[src/rtl/fetch_stage_if.sv]
// Instruction-memory request/response channel between the fetch stage and imem.
// A request transfers on a cycle where Fo_imemReq && Fi_imemReady; its single response arrives later as a one-cycle Fi_imemRvalid pulse with Fi_imemRdata.
interface fetch_stage_if;
    logic        Fo_imemReq;
    logic [31:0] Fo_imemAddr;
    logic        Fi_imemReady;
    logic        Fi_imemRvalid;
    logic [31:0] Fi_imemRdata;

    modport master (
        output Fo_imemReq,
        output Fo_imemAddr,
        input  Fi_imemReady,
        input  Fi_imemRvalid,
        input  Fi_imemRdata
    );

    modport slave (
        input  Fo_imemReq,
        input  Fo_imemAddr,
        output Fi_imemReady,
        output Fi_imemRvalid,
        output Fi_imemRdata
    );
endinterface

[src/rtl/fetch_stage.sv]
// RV32I instruction-fetch stage: owns the PC, keeps one imem request in flight,
// applies E/D redirects and drives the F/D pipeline register.
module fetch_stage #(
    parameter logic [31:0] RESET_PC  = 32'h0000_0000,
    parameter logic [31:0] NOP_INSTR = 32'h0000_0013
) (
    input  logic         clk,
    input  logic         reset_x,
    input  logic         Fi_stall,
    input  logic         Di_stall,
    input  logic         Di_flush,
    input  logic         Ei_redirect,
    input  logic [31:0]  Ei_targetPC,
    input  logic         Di_jal,
    input  logic [31:0]  Di_jalTarget,
    fetch_stage_if.master imem,
    output logic [31:0]  Do_instr,
    output logic [31:0]  Do_pc,
    output logic [31:0]  Do_pcPlus4,
    output logic         Do_valid,
    output logic [1:0]   state_dbg
);

    typedef enum logic [1:0] {
        S_REQ     = 2'd0,
        S_WAIT    = 2'd1,
        S_DISCARD = 2'd2,
        S_HOLD    = 2'd3
    } state_t;

    state_t      state, state_next;
    logic [31:0] pc, pc_next;
    logic [31:0] hold_instr, hold_pc;
    logic        hold_load;
    logic        fetch_req;
    logic        deliver;
    logic [31:0] deliver_instr, deliver_pc;

    // E-stage redirect is older in program order, so it overrides a D-stage jal.
    logic        redirect;
    logic [31:0] target;
    assign redirect = Ei_redirect | Di_jal;
    assign target   = Ei_redirect ? Ei_targetPC : Di_jalTarget;

    assign imem.Fo_imemReq  = fetch_req;
    assign imem.Fo_imemAddr = {pc[31:2], 2'b00};
    assign state_dbg        = state;

    always_ff @(posedge clk or negedge reset_x) begin
        if (!reset_x) begin
            state      <= S_REQ;
            pc         <= RESET_PC;
            hold_instr <= NOP_INSTR;
            hold_pc    <= RESET_PC;
        end else begin
            state <= state_next;
            pc    <= pc_next;
            if (hold_load) begin
                hold_instr <= imem.Fi_imemRdata;
                hold_pc    <= pc;
            end
        end
    end

    always_comb begin
        state_next = state;
        pc_next    = pc;
        hold_load  = 1'b0;
        case (state)
            S_REQ: begin
                if (redirect)
                    pc_next = target;
                if (fetch_req && imem.Fi_imemReady)
                    state_next = redirect ? S_DISCARD : S_WAIT;
            end
            S_WAIT: begin
                if (imem.Fi_imemRvalid) begin
                    if (redirect) begin
                        pc_next    = target;
                        state_next = S_REQ;
                    end else if (!Di_stall) begin
                        pc_next    = pc + 32'd4;
                        state_next = S_REQ;
                    end else begin
                        hold_load  = 1'b1;
                        state_next = S_HOLD;
                    end
                end else if (redirect) begin
                    pc_next    = target;
                    state_next = S_DISCARD;
                end
            end
            S_DISCARD: begin
                // The stale response must drain before a new request may issue.
                if (redirect)
                    pc_next = target;
                if (imem.Fi_imemRvalid)
                    state_next = S_REQ;
            end
            S_HOLD: begin
                if (redirect) begin
                    pc_next    = target;
                    state_next = S_REQ;
                end else if (!Di_stall) begin
                    pc_next    = pc + 32'd4;
                    state_next = S_REQ;
                end
            end
            default: state_next = S_REQ;
        endcase
    end

    always_comb begin
        fetch_req     = reset_x && (state == S_REQ) && !Fi_stall;
        deliver       = 1'b0;
        deliver_instr = imem.Fi_imemRdata;
        deliver_pc    = pc;
        case (state)
            S_WAIT: deliver = imem.Fi_imemRvalid && !redirect && !Di_stall;
            S_HOLD: begin
                deliver       = !redirect && !Di_stall;
                deliver_instr = hold_instr;
                deliver_pc    = hold_pc;
            end
            default: deliver = 1'b0;
        endcase
    end

    // F/D register: flush beats stall beats delivery; otherwise a bubble.
    always_ff @(posedge clk or negedge reset_x) begin
        if (!reset_x) begin
            Do_instr   <= NOP_INSTR;
            Do_pc      <= 32'd0;
            Do_pcPlus4 <= 32'd0;
            Do_valid   <= 1'b0;
        end else if (Di_flush) begin
            Do_valid <= 1'b0;
            Do_instr <= NOP_INSTR;
        end else if (!Di_stall) begin
            if (deliver) begin
                Do_instr   <= deliver_instr;
                Do_pc      <= deliver_pc;
                Do_pcPlus4 <= deliver_pc + 32'd4;
                Do_valid   <= 1'b1;
            end else begin
                Do_valid <= 1'b0;
                Do_instr <= NOP_INSTR;
            end
        end
    end

endmodule

[src/flat_wrapper.sv]
// flat-port wrapper written by rule: the top's interface ports become plain ports
module fetch_stage_flat 
#(
    parameter logic [31:0] RESET_PC  = 32'h0000_0000,
    parameter logic [31:0] NOP_INSTR = 32'h0000_0013
)
  (clk, reset_x, Fi_stall, Di_stall, Di_flush, Ei_redirect, Ei_targetPC, Di_jal, Di_jalTarget, Do_instr, Do_pc, Do_pcPlus4, Do_valid, state_dbg, imem_Fo_imemReq, imem_Fo_imemAddr, imem_Fi_imemReady, imem_Fi_imemRvalid, imem_Fi_imemRdata);
  fetch_stage_if imem_i ();
  input  logic clk;
  input  logic reset_x;
  input  logic Fi_stall;
  input  logic Di_stall;
  input  logic Di_flush;
  input  logic Ei_redirect;
  input  logic [31:0] Ei_targetPC;
  input  logic Di_jal;
  input  logic [31:0] Di_jalTarget;
  output logic [31:0] Do_instr;
  output logic [31:0] Do_pc;
  output logic [31:0] Do_pcPlus4;
  output logic Do_valid;
  output logic [1:0] state_dbg;
  output wire logic [$bits(imem_i.Fo_imemReq)-1:0] imem_Fo_imemReq;
  output wire logic [$bits(imem_i.Fo_imemAddr)-1:0] imem_Fo_imemAddr;
  input wire logic [$bits(imem_i.Fi_imemReady)-1:0] imem_Fi_imemReady;
  input wire logic [$bits(imem_i.Fi_imemRvalid)-1:0] imem_Fi_imemRvalid;
  input wire logic [$bits(imem_i.Fi_imemRdata)-1:0] imem_Fi_imemRdata;
  assign imem_Fo_imemReq = imem_i.Fo_imemReq;
  assign imem_Fo_imemAddr = imem_i.Fo_imemAddr;
  assign imem_i.Fi_imemReady = imem_Fi_imemReady;
  assign imem_i.Fi_imemRvalid = imem_Fi_imemRvalid;
  assign imem_i.Fi_imemRdata = imem_Fi_imemRdata;
  fetch_stage #(.RESET_PC(RESET_PC), .NOP_INSTR(NOP_INSTR)) u_core (.clk(clk), .reset_x(reset_x), .Fi_stall(Fi_stall), .Di_stall(Di_stall), .Di_flush(Di_flush), .Ei_redirect(Ei_redirect), .Ei_targetPC(Ei_targetPC), .Di_jal(Di_jal), .Di_jalTarget(Di_jalTarget), .imem(imem_i), .Do_instr(Do_instr), .Do_pc(Do_pc), .Do_pcPlus4(Do_pcPlus4), .Do_valid(Do_valid), .state_dbg(state_dbg));
endmodule
[config.mk]
export PLATFORM = ihp-sg13g2
export DESIGN_NAME = fetch_stage_flat
export DESIGN_NICKNAME = d
export VERILOG_FILES = /design/src/rtl/fetch_stage_if.sv /design/src/rtl/fetch_stage.sv /design/src/flat_wrapper.sv
export SDC_FILE = /design/constraint.sdc
export NUM_CORES = 1
export LEC_CHECK = 0
export ABC_CLOCK_PERIOD_IN_PS = 1600
export BUFFER_PORTS_ARGS = -buffer_cell sg13g2_buf_2
export CELL_PAD_IN_SITES_DETAIL_PLACEMENT = 0
export CELL_PAD_IN_SITES_GLOBAL_PLACEMENT = 2
export CORE_MARGIN = 18
export CORE_UTILIZATION = 34
export DETAILED_ROUTE_END_ITERATION = 10
export PLACE_DENSITY = 0.83
export SYNTH_ARGS = -nofsm -noshare
export SYNTH_HDL_FRONTEND = slang
export SYNTH_SLANG_ARGS = --single-unit
[constraint.sdc]
create_clock -name clk -period 1.6 [get_ports clk]
set_clock_uncertainty 0.1 [all_clocks]
set_input_delay 0.32 -clock clk [delete_from_list [all_inputs] [get_ports clk]]
set_output_delay 0.32 -clock clk [all_outputs]
set_load 0.01 [all_outputs]
==> metrics, run 1 <==
fill cell count 3136; CTS root buf buf_8; Top Ports about 240; fin cells 1394; DRT iter0 DRCs roughly 300; CP endpoint kind flop; FMAX approximately 630 MHz; Die Height about 270 um; Clock power frac between 30 and 40%; grt ovf 0; # rows 60; DRC 0; Syn Area/Cell 18.4 um^2; Worst path slowest cell dfrbpq_2; number of diodes 0; hold path start Ei_targetPC[7]; Arr. time, crit path 1.73 ns; DRT Pass-1 Iters 4; largest net degree at the start of global routing 17; synthesized flop and latch total roughly 190; Commonest cells post-synth dfrbpq_1, mux2_1, buf_1; max-fanout violation count 1; WHS Path Cells 2; sequential fraction of the synthesis area between 50% and 60%; first-pass GRT wire length around 67 mm; critical path peak fanout 7; post-route minimum period 1.58 ns; violated checks max-fanout violations; Distinct cells, synth 35; total CTS buffers 49; CTS Sinks around 190; crit share post-route approximately 100%; required time of the critical path roughly 1.7 ns; Nets 1500; Post-Syn Instances 986; Area Overhead vs Synth 27.3%; Reg-to-Reg Start u_core.state_dbg[0]$_DFFE_PN0P_; P_sw ~2.1 mW; VDD IR max a little under 9000 uV; Max-slew headroom 88.7%; pre-CTS WS -0.0659 ns; Worst Setup SP u_core.state_dbg[0]$_DFFE_PN0P_; placed insts approximately 1300; Final setup viols 0; sw frac 17.3%; critical path, cell by cell buf_8 > buf_2 > nand4_1 > o21ai_1 > buf_1 > and4_1 > buf_2 > nand4_1 > xnor2_1 > o21ai_1; Pint slightly above 10 mW; Comb pwr share 8.1%; number of global-route vias before repair between 9000 and 10000; hpwl dp 37.0 mm; routed len/inst approximately 32 um; max incr delay on CP 0.22 ns; TritonCTS clock tree done; ranking of synthesized cells by area dfrbpq_1, mux2_1, o21ai_1; port bufs between 200 and 250; die width between 200 and 300 um; CP startpoint kind flop; Top FF cell, synth dfrbpq_1; initial antenna violation count 0; vias per std cell between 5 and 6; layout cell share with drive strength beyond 1 26.0%; max-slew violation count 0; initial core utilization 34.7%; status finished with violations; Reg power frac 55.8%; All-Layer GR Usage under 10%; Clock Tree Buf Depth 3; synth warn 1; kind of critical path flop to flop; maximum level of the CTS H-tree 5; Post-Syn Area 0.0182 mm^2; FF-to-FF path depth 10; clk slew on worst S/H paths roughly 0.03 ns; power per cell area approximately 530 mW/mm^2; cell taking the most area after synthesis dfrbpq_1; routability cong. ~0.55; reg2reg setup slack about 0.017 ns; worst hold path type input port to flop; Skew-Pair Late Insertion Delay 0.38 ns; Worst Max-Slew Pin Slew around 0.28 ns; Tap Cells 0; max-cap viol count 0; Final ANT Viol Nets 0; final hold vios 0; Worst Setup Slack, final approximately 0.017 ns; unrepaired setup endpoints after global routing yes; Via Count roughly 8300; Core Area between 0.05 and 0.06 mm^2; Yosys top cell area share between 50% and 60%; Lkg Pwr a little under 2000 nW; top-count cell post-synth dfrbpq_1; die area just over 0.07 mm^2; final WL approximately 45 mm
-- power groups by stage --
stage,logic (mW),clock network (mW),registers (mW)
2_1_floorplan,0.503,0,6.93
3_3_place_gp,0.973,0,6.94
3_5_place_dp,0.981,0,6.95
4_1_cts,1.00,4.50,6.90
5_1_grt,1.11,4.71,6.91
6_report,1.01,4.46,6.90
-- repair_timing --
action,CTS,global route
hold buffers,12,3
pin swaps,0,14
hold endpoints to repair,12,3
setup buffers,0,9
gates resized for setup,4,22
setup endpoints to repair,10,61
-- area by class of cell --
type	instances	area (um^2)	share of cell area (%)
timing repair buffer	478	4420	19.1
sequential	193	9460	40.9
multi-input combinational	622	7440	32.2
clock buffer	49	1500	6.51
clock inverter	1	5.44	0.0236
inverter	49	267	1.15
tie	2	14.5	0.0628
-- layout by cell type (no fill, tap or decap) --
cell type,netlist,layout
and4_2,0,1
nor3_2,1,2
or4_1,4,4
and3_1,5,5
and2_1,18,17
inv_1,49,50
nor2_2,2,2
or2_1,2,2
and2_2,0,1
buf_16,1,16
nand2b_1,22,22
nand2b_2,1,1
tielo,1,2
dlygate4sd3_1,0,15
nand3b_1,1,1
mux2_1,145,145
a221oi_1,3,3
a21o_1,20,20
nand2_2,1,2
buf_2,21,266
nor4_1,10,7
a21oi_1,35,35
buf_1,90,168
dfrbpq_1,193,189
nand3_1,21,21
buf_4,8,16
nand4_1,25,25
nor3_1,10,9
and4_1,14,13
xnor2_1,20,20
nor2_1,21,21
o21ai_1,77,77
dfrbpq_2,0,4
nor4_2,2,5
a22oi_1,48,48
nor2b_1,5,5
nand2_1,87,86
buf_8,1,46
xor2_1,22,22
-- worst max-delay path: cells and delay by family, from the launching register on --
| family | cells | cell delay (ns) |
|---|---|---|
| XOR/XNOR | 1 | 0.14 |
| AND/OR/NAND/NOR | 3 | 0.43 |
| flip-flops | 1 | 0.22 |
| buffers and inverters | 4 | 0.39 |
| AO/OA/AOI/OAI | 2 | 0.18 |
-- layer usage --
metal   up-vias  GRT usage [%]  wire [um]
Metal3       87           14.6      22300
Metal5        -              0          0
Metal4        0          0.132       1200
Metal2     3858           18.3      21800
Metal1     4373              -          -
-- cells by family after synthesis --
kind of cell / count (synthesis) / share of synthesized area (%)
compound gates: 183 / 10.1
mux: 145 / 14.5
xor+xnor: 42 / 3.36
flops: 193 / 52.1
buf+inv: 170 / 7.14
other cells: 1 / 0.0400
simple gates: 252 / 12.8
-- path summary, 6_finish.rpt --
path                                                      to
max reg2reg                u_core.Do_pcPlus4[23]$_DFFE_PN0P_
min in group asynchronous   u_core.hold_instr[6]$_DFFE_PN0P_
max in group asynchronous             u_core.pc[3]$_DFF_PN0_
min                                   u_core.pc[7]$_DFF_PN0_
max                        u_core.Do_pcPlus4[23]$_DFFE_PN0P_
min reg2reg                u_core.Do_pcPlus4[11]$_DFFE_PN0P_
-- state kept, by name, indices dropped and copies added, names as in the netlist --
signal	count
u_core.pc	32
u_core.Do_valid	1
u_core.Do_pcPlus4	30
u_core.Do_pc	32
u_core.hold_pc	32
u_core.state_dbg	2
u_core.hold_instr	32
u_core.Do_instr	32
-- stage by stage --
| stage | cell area (um^2) | total power [mW] | hold slack (ns) | util, % | TNS [ns] |
|---|---|---|---|---|---|
| after global placement | 21200 | 7.92 | 0.171 | 40.5 | -0.0710 |
| after detailed placement | 21200 | 7.93 | 0.177 | 40.5 | -0.536 |
| final | 23100 | 12.4 | 0.0417 | 44.2 | 0 |
| after global routing | 23100 | 12.7 | 0.00409 | 44.2 | -0.119 |
| after floorplan | 18200 | 7.43 | 0.181 | - | 0 |
| after CTS | 22900 | 12.4 | 0.000748 | 43.8 | 0 |
Note: power is estimated with default switching activity, not from simulation.
==> run 2, diff against run 1 <==
- ABC_AREA: not set -> 1
- CORE_UTILIZATION: 34 -> 31
- PLACE_DENSITY: 0.83 -> 0.81
==> metrics, run 2 <==
Yosys top cell area share a little over half; critical path peak fanout 8; largest net degree at the start of global routing 17; CP top delay family simple AND/OR/NAND/NOR gates; die area 0.0744 mm^2; routed len/inst about 27 um; Worst Max-Slew Pin Slew about 0.36 ns; Final setup viols 46; max-cap viol count 0; Final Cell Area about 0.024 mm^2; Max-slew headroom ~86%; Post-Syn Area 0.0174 mm^2; Nets between 1500 and 2000; P_sw approximately 3.6 mW; Clock Tree Buf Depth 3; required time of the critical path 1.76 ns; Post-Syn Instances ~1100; Die Height around 270 um; synthesized flop and latch total ~190; Core Area roughly 0.055 mm^2; cell mode on critical path nor3_2; Skew-Pair Late Insertion Delay around 0.38 ns; # rows 62; number of global-route vias before repair 10500; post-route minimum period ~2.4 ns; routability cong. ~0.55; ranking of synthesized cells by area dfrbpq_1, o21ai_1, nand2_1; most common cell after layout, fill and taps aside buf_1; Distinct cells, synth 27; maximum level of the CTS H-tree 5; cell taking the most area after synthesis dfrbpq_1; Worst Setup Slack, final -0.824 ns; area occupied by multi-input gates 0.00671 mm^2; port bufs approximately 230; top-count cell post-synth dfrbpq_1; number of diodes 0; CP endpoint kind flop; initial antenna violation count 0; sw frac around 22%; Reg power frac 54.4%; TritonCTS clock tree done; Pint 12.7 mW; final total power approximately 16 mW; Syn Area/Cell about 15 um^2; power per cell area ~680 mW/mm^2; Top Ports approximately 240; critical path, cell by cell nand2_2 > buf_8 > nand2_2 > o21ai_1 > buf_2 > nor3_2 > buf_1 > nand4_1 > nor3_2 > nand4_1 > nor3_2 > nand4_1 > nor3_2 > nand4_1 > buf_2 > nor3_2 > xnor2_1 > a21oi_2; Area Overhead vs Synth 38.7%; final WL 46.9 mm; Final ANT Viol Nets 0; layout cell share with drive strength beyond 1 approximately a quarter; CTS root buf buf_8; kind of critical path flop to flop; total CTS buffers 49; grt ovf 0; fill cell count around 3500; synth warn 1; max incr delay on CP approximately 0.21 ns; Post-DP Area between 0.02 and 0.025 mm^2; Register Area roughly 0.0095 mm^2; clk slew on worst S/H paths 0.03 ns; hpwl dp 37.5 mm; CP startpoint kind flop; die width ~270 um; WP buf/inv 4; most frequent cells in the layout buf_1, buf_2, dfrbpq_1; initial core utilization 31.4%; status finished with violations; Via Count around 9600; DRT Pass-1 Iters 4; DRT iter0 DRCs approximately 430; Clock power frac 27.6%; Worst path slowest cell dfrbpq_2; Arr. time, crit path between 2 and 3 ns; All-Layer GR Usage 8.42%; max-fanout violation count 1; Tap Cells 0; unrepaired setup endpoints after global routing yes; VDD IR max between 10000 and 15000 uV; worst hold path type input port to flop; vias per std cell roughly 5.6; crit share post-route 151%; violated checks max-fanout violations, negative setup slack; Top FF cell, synth dfrbpq_1; final hold vios 0; CTS Sinks just under 200; first-pass GRT wire length slightly above 70 mm; max-slew violation count 0; DRC 0; Comb pwr share 18.0%; FMAX slightly above 400 MHz; sequential fraction of the synthesis area between 50% and 60%; Commonest cells post-synth dfrbpq_1, nand2_1, o21ai_1; Lkg Pwr between 2000 and 2500 nW
[run 2: cell count changes in the layout (fill, tap and decap cells not counted), sizes merged, moves of 70 or more]
cell,change
nor2,+111
buf,+175
mux2,-140
inv,+70
[run 2: kinds of logic after synthesis]
logic type	Yosys count	synth area share (%)
buffers and inverters	220	8.35
and+or+nand+nor	422	19.9
DFF	193	54.4
other	1	0.0418
muxes	5	0.533
AOI/OAI and AO/OA	275	15.2
xor gates and xnor gates	19	1.59
[run 2: power groups by stage]
| stage | sequential, mW | clock [mW] | combinational [mW] |
|---|---|---|---|
| floorplan | 8.94 | 0 | 1.40 |
| global placement | 8.95 | 0 | 2.83 |
| detailed placement | 8.97 | 0 | 2.86 |
| CTS | 8.92 | 4.57 | 2.99 |
| global route | 9.02 | 4.77 | 3.32 |
| finish | 8.90 | 4.52 | 2.94 |
[run 2: timing repair]
action	in CTS	in global routing
endpoints found under the setup margin	102	183
gates cloned	0	0
pin swaps	30	37
hold endpoints to repair	3	1
resized for setup	46	43
setup buffers	156	36
hold buffers	3	1
[run 2: final timing paths]
path                                            startpoint                           endpoint  slack, ns  depth (start not counted)
setup / recovery           u_core.state_dbg[1]$_DFFE_PN0P_  u_core.Do_pcPlus4[29]$_DFFE_PN0P_      -0.82                         18
hold / removal                       imem_Fi_imemRdata[21]  u_core.hold_instr[21]$_DFFE_PN0P_       0.03                          3
setup reg to reg           u_core.state_dbg[1]$_DFFE_PN0P_  u_core.Do_pcPlus4[29]$_DFFE_PN0P_      -0.82                         18
hold reg to reg             u_core.hold_pc[30]$_DFFE_PN0P_     u_core.hold_pc[30]$_DFFE_PN0P_       0.19                          2
max in group asynchronous                          reset_x  u_core.hold_instr[27]$_DFFE_PN0P_       0.65                          5
min in group asynchronous                          reset_x    u_core.Do_instr[17]$_DFFE_PN0P_       0.13                          2
[run 2: per-layer routing]
metal   vias up  part of all wire [%]  global-route usage [%]  routed length [um]
Metal5        -                 0.026                       0                  12
Metal4        6                   1.3                  0.0462                 616
Metal3      120                    46                    14.1               21600
Metal2     4406                    53                    20.1               24600
Metal1     5070                     -                       -                   -
[run 2: worst reg2reg max path, stage by stage, from the launching register on]
cell and delay [ns]:
dfrbpq_2 0.21, nand2_2 0.07, buf_8 0.10, nand2_2 0.03, o21ai_1 0.09, buf_2 0.12
nor3_2 0.10, buf_1 0.10, nand4_1 0.14, nor3_2 0.11, nand4_1 0.16, nor3_2 0.13
nand4_1 0.19, nor3_2 0.13, nand4_1 0.12, buf_2 0.11, nor3_2 0.11, xnor2_1 0.13
a21oi_2 0.07
[run 2: cell type report]
class                           count  area share [%]
Sequential cell                   193            39.3
Inverter                          119            2.82
Clock inverter                      1          0.0226
Clock buffer                       52            6.33
Multi-Input combinational cell    721            27.8
Tie cell                            2          0.0602
Timing Repair Buffer              639            23.7
[run 2: through the flow]
step           setup TNS, ns  hold WS [ns]  utilization [%]  setup slack, ns  std cells
6_report              -15.87        0.0322             43.5           -0.824       1727
5_1_grt               -33.82        0.0113             43.5            -1.02       1727
4_1_cts               -24.22      0.000293             43.9           -0.769       1780
3_5_place_dp          -19.17         0.182             39.0           -0.820       1588
3_3_place_gp          -13.01         0.177             39.0           -0.724       1587
2_1_floorplan          -9.64         0.166                -           -0.866       1136
==> run 3, diff against run 2 <==
- PLACE_DENSITY: 0.81 -> not set
- PLACE_DENSITY_LB_ADDON: not set -> 0.05
==> metrics, run 3 (synthesis results as in run 2) <==
All-Layer GR Usage around 8.3%; Worst Max-Slew Pin Slew ~0.29 ns; CTS root buf buf_8; Tap Cells 0; max-fanout violation count 1; Area Overhead vs Synth 37.6%; Via Count about 9100; routability cong. between 0.5 and 0.6; required time of the critical path between 1.5 and 2 ns; Worst path slowest cell dfrbpq_2; WL Metal3 23.6 mm; final hold vios 0; routed len/inst between 20 and 30 um; die area 0.0744 mm^2; wire length on Metal2 between 20 and 25 mm; Arr. time, crit path 2.60 ns; critical path, cell by cell nand2_2 > buf_2 > nand2_2 > nand2_2 > nand3_1 > nor3_2 > nand4_1 > nor3_2 > nand4_1 > nor3_2 > nand4_1 > nor3_2 > nand4_1 > buf_2 > nor3_2 > xnor2_1 > a21oi_2; Post-DP Area 0.0215 mm^2; # rows between 60 and 70; DRC 0; CP startpoint kind flop; Clock Tree Buf Depth 3; FMAX roughly 400 MHz; Top Ports around 240; initial antenna violation count 0; Die Height ~270 um; port bufs between 200 and 250; total CTS buffers 49; initial core utilization around a third; VDD IR max between 10000 and 15000 uV; vias per std cell ~5.4; most common cell after layout, fill and taps aside buf_2; final WL about 47 mm; DRT Pass-1 Iters 4; Lkg Pwr roughly 2100 nW; cell mode on critical path nor3_2; Post-Route Setup TNS -13.47 ns; largest net degree at the start of global routing 17; worst hold path type input port to flop; Metal4 wire len approximately 190 um; clk slew on worst S/H paths about 0.030 ns; Worst Setup Slack, final -0.834 ns; die width between 200 and 300 um; number of global-route vias before repair 10100; Final Cell Area roughly 0.024 mm^2; first-pass GRT wire length ~70 mm; violated checks max-fanout violations, negative setup slack; Nets 1796; number of diodes 0; unrepaired setup endpoints after global routing yes; Final setup viols 72; status finished with violations; maximum level of the CTS H-tree 5; power per cell area about 700 mW/mm^2; Register Area approximately 0.0095 mm^2; TritonCTS clock tree done; Final ANT Viol Nets 0; max incr delay on CP approximately 0.20 ns; crit share post-route 152%; grt ovf 0; Core Area 0.0553 mm^2; layout cell share with drive strength beyond 1 between 20% and 30%; CTS Sinks 193; kind of critical path flop to flop; post-route minimum period 2.43 ns; Max-slew headroom ~88%; max-slew violation count 0; critical path peak fanout 8; fill cell count approximately 3500; area occupied by multi-input gates roughly 0.0067 mm^2; CP endpoint kind flop; DRT iter0 DRCs 334; hpwl dp about 38 mm; most frequent cells in the layout buf_2, buf_1, dfrbpq_1; max-cap viol count 0; final total power ~16 mW; Skew-Pair Late Insertion Delay between 0.3 and 0.4 ns
## run 3: changes by cell type in the layout (fill, tap and decap cells not counted), sizes merged
cell / change
buf: -46
dlygate4sd3: +11
## run 3: critical path: cells and delay by family (launching register included)
| family | cells | cell delay [ns] |
|---|---|---|
| buffers and inverters | 2 | 0.21 |
| XOR/XNOR | 1 | 0.13 |
| flip-flops | 1 | 0.20 |
| AND/OR/NAND/NOR | 13 | 1.60 |
| AO/OA/AOI/OAI | 1 | 0.07 |
## run 3: stage by stage
step	hold slack, ns	util, %	std cells	setup slack (ns)
finish	0.0311	43.2	1692	-0.834
floorplan	0.166	-	1136	-0.866
global route	0.00195	43.2	1692	-1.01
detailed placement	0.180	38.9	1582	-0.801
CTS	0.00197	42.9	1701	-0.751
global placement	0.177	38.9	1582	-0.728
## run 3: worst paths after layout
kind                                                           to  cells past startpoint                               from  slack (ns)
worst max-delay path            u_core.Do_pcPlus4[29]$_DFFE_PN0P_                     17    u_core.state_dbg[0]$_DFFE_PN0P_       -0.83
worst min-delay path            u_core.hold_instr[23]$_DFFE_PN0P_                      3              imem_Fi_imemRdata[23]        0.03
worst max register to register  u_core.Do_pcPlus4[29]$_DFFE_PN0P_                     17    u_core.state_dbg[0]$_DFFE_PN0P_       -0.83
worst min register to register  u_core.hold_instr[22]$_DFFE_PN0P_                      2  u_core.hold_instr[22]$_DFFE_PN0P_        0.19
max in group asynchronous         u_core.Do_instr[23]$_DFFE_PN0P_                      5                            reset_x        0.63
min in group asynchronous                 u_core.pc[18]$_DFF_PN0_                      2                            reset_x        0.16
## run 3: where the power goes
part / switching (mW) / internal (mW)
Combinational: 1.58 / 1.32
Clock: 1.52 / 2.99
Sequential: 0.464 / 8.41
## run 3: timing repair
item	CTS	global route
pin swaps	16	22
resized for setup	31	30
hold buffers	9	6
hold endpoints to repair	9	6
setup endpoints to repair	143	133
setup buffers	64	20
## run 3: cell type report
| class | count | share of cell area, % |
|---|---|---|
| Clock inverter | 1 | 0.0228 |
| Tie cell | 2 | 0.0607 |
| Timing Repair Buffer | 605 | 23.3 |
| Multi-Input combinational cell | 721 | 27.9 |
| Clock buffer | 51 | 6.35 |
| Sequential cell | 193 | 39.6 |
| Inverter | 119 | 2.80 |
## run 3: layer usage
layer,part of all wire (%),GRT usage [%],vias to the layer above
Metal3,50,15.3,27
Metal2,49,18.2,4091
Metal4,0.41,0,0
Metal5,0,0,-
Metal1,-,-,4996
